===== config.mk =====
export PLATFORM = asap7
export DESIGN_NAME = comparator_iter
export DESIGN_NICKNAME = d
export VERILOG_FILES = /design/src/rtl/comparator_iter_pkg.sv /design/src/rtl/comparator_chunk.sv /design/src/rtl/comparator_iter.sv
export SDC_FILE = /design/constraint.sdc
export NUM_CORES = 1
export LEC_CHECK = 0
export ABC_CLOCK_PERIOD_IN_PS = 284
export BUFFER_PORTS_ARGS = -buffer_cell BUFx2_ASAP7_75t_R
export CORE_UTILIZATION = 25
export CORNER = BC
export DETAILED_ROUTE_END_ITERATION = 16
export GPL_TIMING_DRIVEN = 0
export PLACE_DENSITY = 0.53
export SETUP_SLACK_MARGIN = 2.0
export SLEW_MARGIN = 20
export SYNTH_ARGS = -nofsm -noshare
export SYNTH_HDL_FRONTEND = slang
export SYNTH_SLANG_ARGS = --single-unit

===== constraint.sdc =====
# times in ps, capacitances in fF
create_clock -name clk -period 284 [get_ports clk]
set_input_delay 42.6 -clock clk [delete_from_list [all_inputs] [get_ports clk]]
set_output_delay 42.6 -clock clk [all_outputs]
set_load 10 [all_outputs]

===== src/rtl/comparator_iter_pkg.sv =====
// rtl/comparator_iter_pkg.sv - shared state encodings and result indices for comparator variants
package comparator_iter_pkg;

    typedef enum logic [1:0] {
        S_IDLE = 2'd0,
        S_CMP  = 2'd1,
        S_DONE = 2'd2
    } state_t;

    // Bit positions of the results inside a {ans2, ans1, ans0} vector.
    localparam int GT = 2;
    localparam int EQ = 1;
    localparam int LT = 0;

    // $clog2 returns 0 for 1; a counter still needs one bit.
    function automatic int clog2_min1(input int n);
        return (n <= 1) ? 1 : $clog2(n);
    endfunction

endpackage


===== src/rtl/comparator_chunk.sv =====
// rtl/comparator_chunk.sv - combinational CHUNK-bit magnitude compare, MSB-first cascade
//
// Ports:
//   x, y  [CHUNK-1:0]  operand chunks
//   gt, eq, lt         x>y, x==y, x<y (exactly one is high)
module comparator_chunk #(
    parameter int CHUNK = 4
) (
    input  logic [CHUNK-1:0] x,
    input  logic [CHUNK-1:0] y,
    output logic             gt,
    output logic             eq,
    output logic             lt
);

    // Each bit uses the 1-bit cell equations (x&~y, ~x&y, ~(x^y)); a bit only
    // decides the result while all more-significant bits are still equal.
    always_comb begin
        logic g;
        logic e;
        logic l;
        g = 1'b0;
        e = 1'b1;
        l = 1'b0;
        for (int i = CHUNK - 1; i >= 0; i--) begin
            g = g | (e & x[i] & ~y[i]);
            l = l | (e & ~x[i] & y[i]);
            e = e & ~(x[i] ^ y[i]);
        end
        gt = g;
        eq = e;
        lt = l;
    end

endmodule


===== src/rtl/comparator_iter.sv =====
// rtl/comparator_iter.sv - iterative MSB-first magnitude comparator with valid/ready handshakes
//
// Ports:
//   clk, rst_n            clock, asynchronous active-low reset
//   in_valid / in_ready   operand handshake (in_ready high only when idle)
//   a, b [WIDTH-1:0]      operands, sampled with signed_mode on accept
//   signed_mode           1 = two's-complement compare, 0 = unsigned
//   out_valid / out_ready result handshake
//   ans2, ans1, ans0      A>B, A==B, A<B; held after out_valid falls
module comparator_iter
    import comparator_iter_pkg::*;
#(
    parameter int WIDTH = 32,
    parameter int CHUNK = 4
) (
    input  logic             clk,
    input  logic             rst_n,
    input  logic             in_valid,
    output logic             in_ready,
    input  logic [WIDTH-1:0] a,
    input  logic [WIDTH-1:0] b,
    input  logic             signed_mode,
    output logic             out_valid,
    input  logic             out_ready,
    output logic             ans2,
    output logic             ans1,
    output logic             ans0
);

    localparam int NCHUNK = WIDTH / CHUNK;
    localparam int CW     = clog2_min1(NCHUNK);
    localparam logic [WIDTH-1:0] MSB_BIT = WIDTH'(1) << (WIDTH - 1);
    localparam logic [CW-1:0]    IDX_TOP = CW'(NCHUNK - 1);

    generate
        if (WIDTH < 1 || CHUNK < 1 || (WIDTH % CHUNK) != 0) begin : g_bad_params
            $error("comparator_iter: WIDTH must be a positive multiple of CHUNK");
        end
    endgenerate

    state_t           state;
    state_t           state_nxt;
    logic [WIDTH-1:0] a_r;
    logic [WIDTH-1:0] b_r;
    logic [CW-1:0]    idx;
    logic [CHUNK-1:0] x;
    logic [CHUNK-1:0] y;
    logic             c_gt;
    logic             c_eq;
    logic             c_lt;
    logic             last_chunk;
    logic [WIDTH-1:0] flip;

    // Flipping the sign bit of both operands maps two's-complement order onto
    // unsigned order, so the rest of the datapath is mode-agnostic.
    assign flip       = signed_mode ? MSB_BIT : '0;
    assign last_chunk = (idx == '0);

    assign x = a_r[int'(idx) * CHUNK +: CHUNK];
    assign y = b_r[int'(idx) * CHUNK +: CHUNK];

    comparator_chunk #(.CHUNK(CHUNK)) u_chunk (
        .x  (x),
        .y  (y),
        .gt (c_gt),
        .eq (c_eq),
        .lt (c_lt)
    );

    always_ff @(posedge clk or negedge rst_n) begin
        if (!rst_n) begin
            state <= S_IDLE;
        end else begin
            state <= state_nxt;
        end
    end

    always_comb begin
        state_nxt = state;
        in_ready  = 1'b0;
        out_valid = 1'b0;
        case (state)
            S_IDLE: begin
                in_ready = 1'b1;
                if (in_valid) begin
                    state_nxt = S_CMP;
                end
            end
            S_CMP: begin
                if (!c_eq || last_chunk) begin
                    state_nxt = S_DONE;
                end
            end
            S_DONE: begin
                out_valid = 1'b1;
                if (out_ready) begin
                    state_nxt = S_IDLE;
                end
            end
            default: state_nxt = S_IDLE;
        endcase
    end

    always_ff @(posedge clk or negedge rst_n) begin
        if (!rst_n) begin
            a_r  <= '0;
            b_r  <= '0;
            idx  <= '0;
            ans2 <= 1'b0;
            ans1 <= 1'b0;
            ans0 <= 1'b0;
        end else begin
            if (state == S_IDLE && in_valid) begin
                a_r <= a ^ flip;
                b_r <= b ^ flip;
                idx <= IDX_TOP;
            end else if (state == S_CMP) begin
                if (c_gt) begin
                    {ans2, ans1, ans0} <= 3'b100;
                end else if (c_lt) begin
                    {ans2, ans1, ans0} <= 3'b001;
                end else if (last_chunk) begin
                    {ans2, ans1, ans0} <= 3'b010;
                end else begin
                    idx <= idx - 1'b1;
                end
            end
        end
    end

    always @(posedge clk) begin
        if (rst_n && out_valid) begin
            assert ($onehot({ans2, ans1, ans0}))
                else $error("comparator_iter: result not one-hot while out_valid");
        end
    end

endmodule

==> results of run 1 <==
## state kept, by name, summed over array words and instances (netlist names)
signal,count
b_r,32
state,2
ans1,1
ans0,1
a_r,32
ans2,1
idx,3
## power breakdown
group          total [W]  internal, W  leakage, nW  switching (W)
registers       0.000789     0.000637         8.32       0.000153
logic           0.000968     0.000484         24.4       0.000484
clock network   0.000253     0.000128         1.20       0.000124
## metal layers
layer / up-vias / part of all wire / GRT usage
M1: 1504 / - / -
M2: 2206 / 0.42 / 0.137
M3: 185 / 0.47 / 0.107
M4: 58 / 0.069 / 0.0181
M5: 0 / 0.041 / 0.0228
M6: 0 / 0 / 0
M7: - / 0 / 0
## how the worst max path moves through the flow
stage	from	to	slack, ps	depth (start not counted)
after global placement	idx[0]$_DFFE_PN0P_	idx[0]$_DFFE_PN0P_	18	8
after global routing	idx[0]$_DFFE_PN0P_	ans2$_DFFE_PN0P_	7	9
after floorplan	idx[0]$_DFFE_PN0P_	idx[0]$_DFFE_PN0P_	29	9
after CTS	idx[0]$_DFFE_PN0P_	ans2$_DFFE_PN0P_	13	8
final	idx[0]$_DFFE_PN0P_	ans2$_DFFE_PN0P_	13	8
after detailed placement	idx[0]$_DFFE_PN0P_	idx[0]$_DFFE_PN0P_	16	8
## timing repair
item,4_1_cts,5_1_grt
hold buffers,0,1
setup buffers,0,0
hold endpoints to repair,0,10
## cells in the mapped netlist
cell	number	area (µm²)
INVx1	16	0.700
AOI211x1	2	0.350
NOR2x1	69	6.04
XOR2x2	2	0.321
AOI21x1	8	0.933
OA211x2	14	1.63
AND5x2	1	0.292
AO32x1	1	0.117
OA22x2	2	0.292
AND4x1	1	0.102
AND2x4	3	0.437
AND2x2	11	0.962
TIEHIx1	1	0.0437
BUFx6f	4	0.583
BUFx2	17	1.24
AO221x1	3	0.437
AO21x1	68	5.95
INVx4	1	0.0875
INVx2	1	0.0583
AO211x2	4	0.933
BUFx12f	1	0.262
INVx5	1	0.102
BUFx4f	1	0.117
OR2x2	6	0.525
OR3x1	3	0.262
NAND3x1	1	0.160
OA21x2	4	0.408
OR3x2	2	0.204
OAI21x1	5	0.583
XNOR2x2	3	0.481
BUFx3	1	0.0875
DFFASRHQNx1	72	27.3
NAND2x1	35	3.06
AND3x1	2	0.175
AO33x2	5	0.729
MAJx2	4	0.525
## per-stage QoR
step           utilization  hold slack, ps
2_1_floorplan            -            25.7
3_3_place_gp         0.307            49.8
3_5_place_dp         0.307            49.4
4_1_cts              0.314            4.62
5_1_grt              0.317            2.93
6_report             0.317            6.11
## cell type report
| type | instances | area (µm²) |
|---|---|---|
| flip-flops and latches | 72 | 27.3 |
| tie cells | 72 | 3.15 |
| clock buffers | 14 | 1.55 |
| multi-input cells | 259 | 25.9 |
| well taps | 110 | 3.21 |
| repair buffers | 76 | 6.04 |
| plain buffers | 24 | 2.29 |
| inverters | 19 | 0.948 |
| fillers | 1103 | 152 |
## logic make-up after synthesis
| family | synth area share |
|---|---|
| other | 0.000774 |
| and+or+nand+nor | 0.216 |
| xor gates and xnor gates | 0.0142 |
| buffers and inverters | 0.0573 |
| adders and majority gates | 0.00929 |
| DFF | 0.483 |
| AOI/OAI and AO/OA | 0.219 |
==> summary.md, run 1 <==
| Metric | Value |
|---|---|
| Status | complete, no violations |
| Maximum VDD drop | 4.44 mV |
| Die Ht | 17.0 µm |
| Worst flop-to-flop path endpoint | ans2$_DFFE_PN0P_ |
| Dpl ws | 15.9 ps |
| Finished Layout Cells | 646 |
| Slew @ Worst Pin | 55.0 ps |
| Final hold viol count | 0 |
| GRT overflow | 0 |
| Commonest cells after routing, fill and taps aside | BUFx2 (94), DFFASRHQNx1 (72), TIEHIx1 (72), NOR2x1 (69), AO21x1 (68) |
| Crit path kind | reg -> reg |
| Yosys reg bits | 72 |
| Routed length on M2 | 564 µm |
| Detailed-route DRC error count | 0 |
| Total CTS buffers | 9 |
| Vias per cell | 6.12 |
| Gates resized, CTS repair | 0 |
| Die Span X | 17.0 µm |
| Final setup margin | 13.5 ps |
| Syn Std Cell Area | 56.5 µm² |
| CTS clk-pin slew, worst paths | 16 ps |
| CP max FO | 10 |
| CP max-delay cell | DFFASRHQNx1 |
| Yosys warns | 1 |
| Power Density | 28600 nW/µm² |
| Routed M3 length | 621 µm |
| Antenna diodes | 0 |
| Core box area | 222 µm² |
| R2R setup slack | 13 ps |
| WL per Instance | 2.07 µm |
| Area after DPL | 68.1 µm² |
| Initial DRT Pass Iterations | 4 |
| HP Start | a[8] |
| Largest stage delay, worst path | 51 ps |
| Max_slew headroom | 0.828 |
| Synth cell types | 36 |
| Worst path arrival time | 304 ps |
| Routed Antenna Nets | 0 |
| Setup-failing EPs final | 0 |
| Buf/Inv on CP | 1 |
| Seq/Total Area, Yosys | 0.483 |
| Max cap viols | 0 |
| Setup tns final | 0 ps |
| GRT Overall Usage | 0.0578 |
| Placed cell count | 629 |
| GP Congestion | 0.525 |
| Max Root-Sink Buffers | 2 |
| Post-Syn Area per Cell | 0.151 µm² |
| Initial Utilization | 0.254 |
| Vias in the first global route | 3785 |
| FMAX | 3700 MHz |
| Via count | 3953 |
| Worst Hold Class | in -> reg |
| Final Instance Area | 70.4 µm² |
| CP cell instances | BUFx2, NAND2x1, AO33x2, AO221x1, XOR2x2, AND4x1, AO211x2, OA22x2 |
| Site row count | 55 |
| Hold Path End | a_r[8]$_DFFE_PN0P_ |
| Later-pin clock latency in the skew report | 47 ps |
| Reg2Reg Depth | 8 |
| Port bufs | 73 |
| Overall Power | 0.00201 W |
| Most common cell after layout, fill and taps aside | BUFx2 |
| Layout Area Growth over Synthesis | 24.6% |
| Post-Route WL | 1330 µm |
| I/O pins | 74 |
| Largest net degree at the start of global routing | 73 |
| Root buffer cell | BUFx4 |
| Min Tclk post-route | 271 ps |
| CTS sink count | 72 |
| Cells after synthesis | 375 |
| Global-route wire length before repair | 2050 µm |
| RR Startpoint | idx[0]$_DFFE_PN0P_ |
| Hold depth | 2 |
| Initial drt markers | 78 |
| M4 wire length | 92 µm |
| Fin Clk Skew | 2.99 ps |
| Critical path's top delay family | compound AO/OA/AOI/OAI gates |
| RSZ-0062 raised after global routing | no |
| Critical Path End Type | register |
| Worst Path Required | 317 ps |
| Pleak | 33.9 nW |
| Tcrit/Tclk final | 0.953 |
| Count of final max-slew check failures | 0 |
| TritonCTS clock tree | done |
| Critical Path Start Type | register |
| Die ar. | 290 µm² |
| Fin nets | 602 |
| H-tree Lvls | 3 |
| Final HPWL DP | 1010 µm |
| Layout cell share with drive strength beyond 1 | 0.332 |
No activity file was read; power rests on OpenSTA's default activity.
==> run 2: changes to the inputs <==
--- a/config.mk
+++ b/config.mk
@@ -6,12 +6,12 @@
 export NUM_CORES = 1
 export LEC_CHECK = 0
 export ABC_CLOCK_PERIOD_IN_PS = 284
-export BUFFER_PORTS_ARGS = -buffer_cell BUFx2_ASAP7_75t_R
 export CORE_UTILIZATION = 25
 export CORNER = BC
 export DETAILED_ROUTE_END_ITERATION = 16
+export DONT_BUFFER_PORTS = 1
 export GPL_TIMING_DRIVEN = 0
-export PLACE_DENSITY = 0.53
+export PLACE_DENSITY = 0.5
 export SETUP_SLACK_MARGIN = 2.0
 export SLEW_MARGIN = 20
 export SYNTH_ARGS = -nofsm -noshare
==> summary.md, run 2 (synthesis gave the netlist of run 1 again) <==
| Metric | Value |
|---|---|
| Layout cell share with drive strength beyond 1 | 0.322 (-0.0101) |
| Min Tclk post-route | 270 ps (-0.543 ps) |
| Biggest regs | a_r (32), b_r (32), idx (3) |
| Core Util, Final | 0.314 (-0.00289) |
| Setup tns final | 0 ps (unchanged) |
| Setup-failing EPs final | 0 (unchanged) |
| Port bufs | 0 (-100%) |
| Count of final max-slew check failures | 0 (unchanged) |
| Final HPWL DP | 1010 µm (-0.11%) |
| Vias per cell | 6.17 (+0.77%) |
| Worst Hold Class | in -> reg |
| Largest net degree at the start of global routing | 73 (unchanged) |
| CP max FO | 9 (-1) |
| CTS clk-pin slew, worst paths | 16 ps (about the same) |
| Die ar. | 290 µm² (unchanged) |
| Setup Fix Bufs, Post-CTS | 0 (unchanged) |
| Hold Worst Slack | 7.27 ps (+1.16 ps) |
| Critical Path End Type | register |
| Initial Utilization | 0.254 (unchanged) |
| WL per Instance | 2.09 µm (+1.4%) |
| Most common cell after layout, fill and taps aside | BUFx2 |
| FMAX | 3700 MHz (+0.20%) |
| Worst path arrival time | 303 ps (about the same) |
| Initial DRT Pass Iterations | 2 (-2) |
| Post-CTS Hold Buffers | 64 (+64) |
| Critical Path Start Type | register |
| Crit path kind | reg -> reg |
| Total CTS buffers | 9 (unchanged) |
| Commonest cells after routing, fill and taps aside | BUFx2 (86), DFFASRHQNx1 (72), TIEHIx1 (72), NOR2x1 (69), AO21x1 (68) |
| Slew @ Worst Pin | 73.9 ps (+19.0 ps) |
| Fin Clk Skew | 2.41 ps (-0.580 ps) |
| Overall Power | 0.00199 W (-0.81%) |
| Via count | 3934 (-0.48%) |
| Fin nets | 593 (-1.5%) |
| Site row count | 55 (unchanged) |
| Final hold viol count | 0 (unchanged) |
| Routed Antenna Nets | 0 (unchanged) |
| GP Congestion | 0.524 (-0.29%) |
| Antenna diodes | 0 (unchanged) |
| TritonCTS clock tree | done |
| Later-pin clock latency in the skew report | 46 ps (about the same) |
| Layout Area Growth over Synthesis | 23.5% |
| Vias in the first global route | 3854 (+1.8%) |
| Max_slew headroom | 0.769 (-0.0593) |
| Max cap viols | 0 (unchanged) |
| Die Span X | 17.0 µm (unchanged) |
| Gates resized, CTS repair | 0 (unchanged) |
| GRT Overall Usage | 0.0582 (+0.000351) |
| Pleak | 33.4 nW (-1.4%) |
| I/O pins | 74 (unchanged) |
| Root buffer cell | BUFx4 |
| Maximum VDD drop | 4.75 mV (+7.1%) |
| Power Density | 28600 nW/µm² (about the same) |
| Status | complete, no violations |
| Global-route wire length before repair | 2050 µm (about the same) |
| Worst Path Required | 317 ps (about the same) |
| Die Ht | 17.0 µm (unchanged) |
| RSZ-0062 raised after global routing | no |
| GRT overflow | 0 (unchanged) |
| Core box area | 222 µm² (unchanged) |
| FILL cells | 1058 (-4.1%) |
| Tcrit/Tclk final | 0.951 (-0.00191) |
| Post-Route WL | 1340 µm (+0.15%) |
| Initial drt markers | 83 (+6.4%) |
| CTS sink count | 72 (unchanged) |
| H-tree Lvls | 3 (unchanged) |
| Detailed-route DRC error count | 0 (unchanged) |
| Max Root-Sink Buffers | 2 (unchanged) |
[run 2: metal layers]
metal  part of all wire  global-route usage  up-vias  routed length [µm]
M4                0.069              0.0186       57                  92
M5                0.052              0.0251        0                  69
M3                 0.47               0.112      187                 629
M2                 0.41               0.130     2203                 544
M6                    0                   0        0                   0
M1                    -                   -     1487                   -
M7                    0                   0        -                   0
[run 2: final cells by class]
type                            count  area, µm²  area share
Sequential cell                    72       27.3       0.391
Multi-Input combinational cell    259       25.9       0.372
Timing Repair Buffer               67       5.38      0.0771
Tap cell                          110       3.21      0.0460
Tie cell                           72       3.15      0.0452
Buffer                             24       2.29      0.0328
Clock buffer                       15       1.56      0.0224
Inverter                           19      0.948      0.0136
[run 2: where the power goes]
group | total, W | internal, W | switching (W) | leakage, nW
Combinational | 0.000956 | 0.000474 | 0.000483 | 24.0
Sequential | 0.000788 | 0.000637 | 0.000152 | 8.32
Clock | 0.000248 | 0.000125 | 0.000124 | 1.16
Total | 0.00199 | 0.00123 | 0.000758 | 33.4
[run 2: per-stage QoR]
| stage | cell area, µm² | setup WS, ps | cells |
|---|---|---|---|
| finish | 69.7 | 14.0 | 638 |
| global route | 69.7 | 7.10 | 638 |
| CTS | 69.0 | 14.2 | 635 |
| detailed placement | 62.8 | 15.6 | 556 |
| global placement | 62.8 | 17.3 | 556 |
| floorplan | 59.6 | 28.9 | 446 |
[run 2: worst paths after layout]
path / cells past startpoint / to / start / slack, ps
worst max-delay path: 9 / idx[0]$_DFFE_PN0P_ / idx[2]$_DFFE_PN0P_ / 14
worst min-delay path: 2 / b_r[2]$_DFFE_PN0P_ / b[2] / 7
worst max register to register: 9 / idx[0]$_DFFE_PN0P_ / idx[2]$_DFFE_PN0P_ / 14
worst min register to register: 2 / a_r[31]$_DFFE_PN0P_ / a_r[31]$_DFFE_PN0P_ / 50
max in group asynchronous: 3 / b_r[22]$_DFFE_PN0P_ / rst_n / 225
min in group asynchronous: 2 / a_r[15]$_DFFE_PN0P_ / rst_n / 10
[run 2: critical path, stage by stage (launching register included)]
cell and delay [ps]:
DFFASRHQNx1 43, BUFx6f 19, INVx5 10, AND2x4 19, AO33x2 28, AO221x1 31, XOR2x2 30, AND5x2 36
OA211x2 23, OR3x2 12
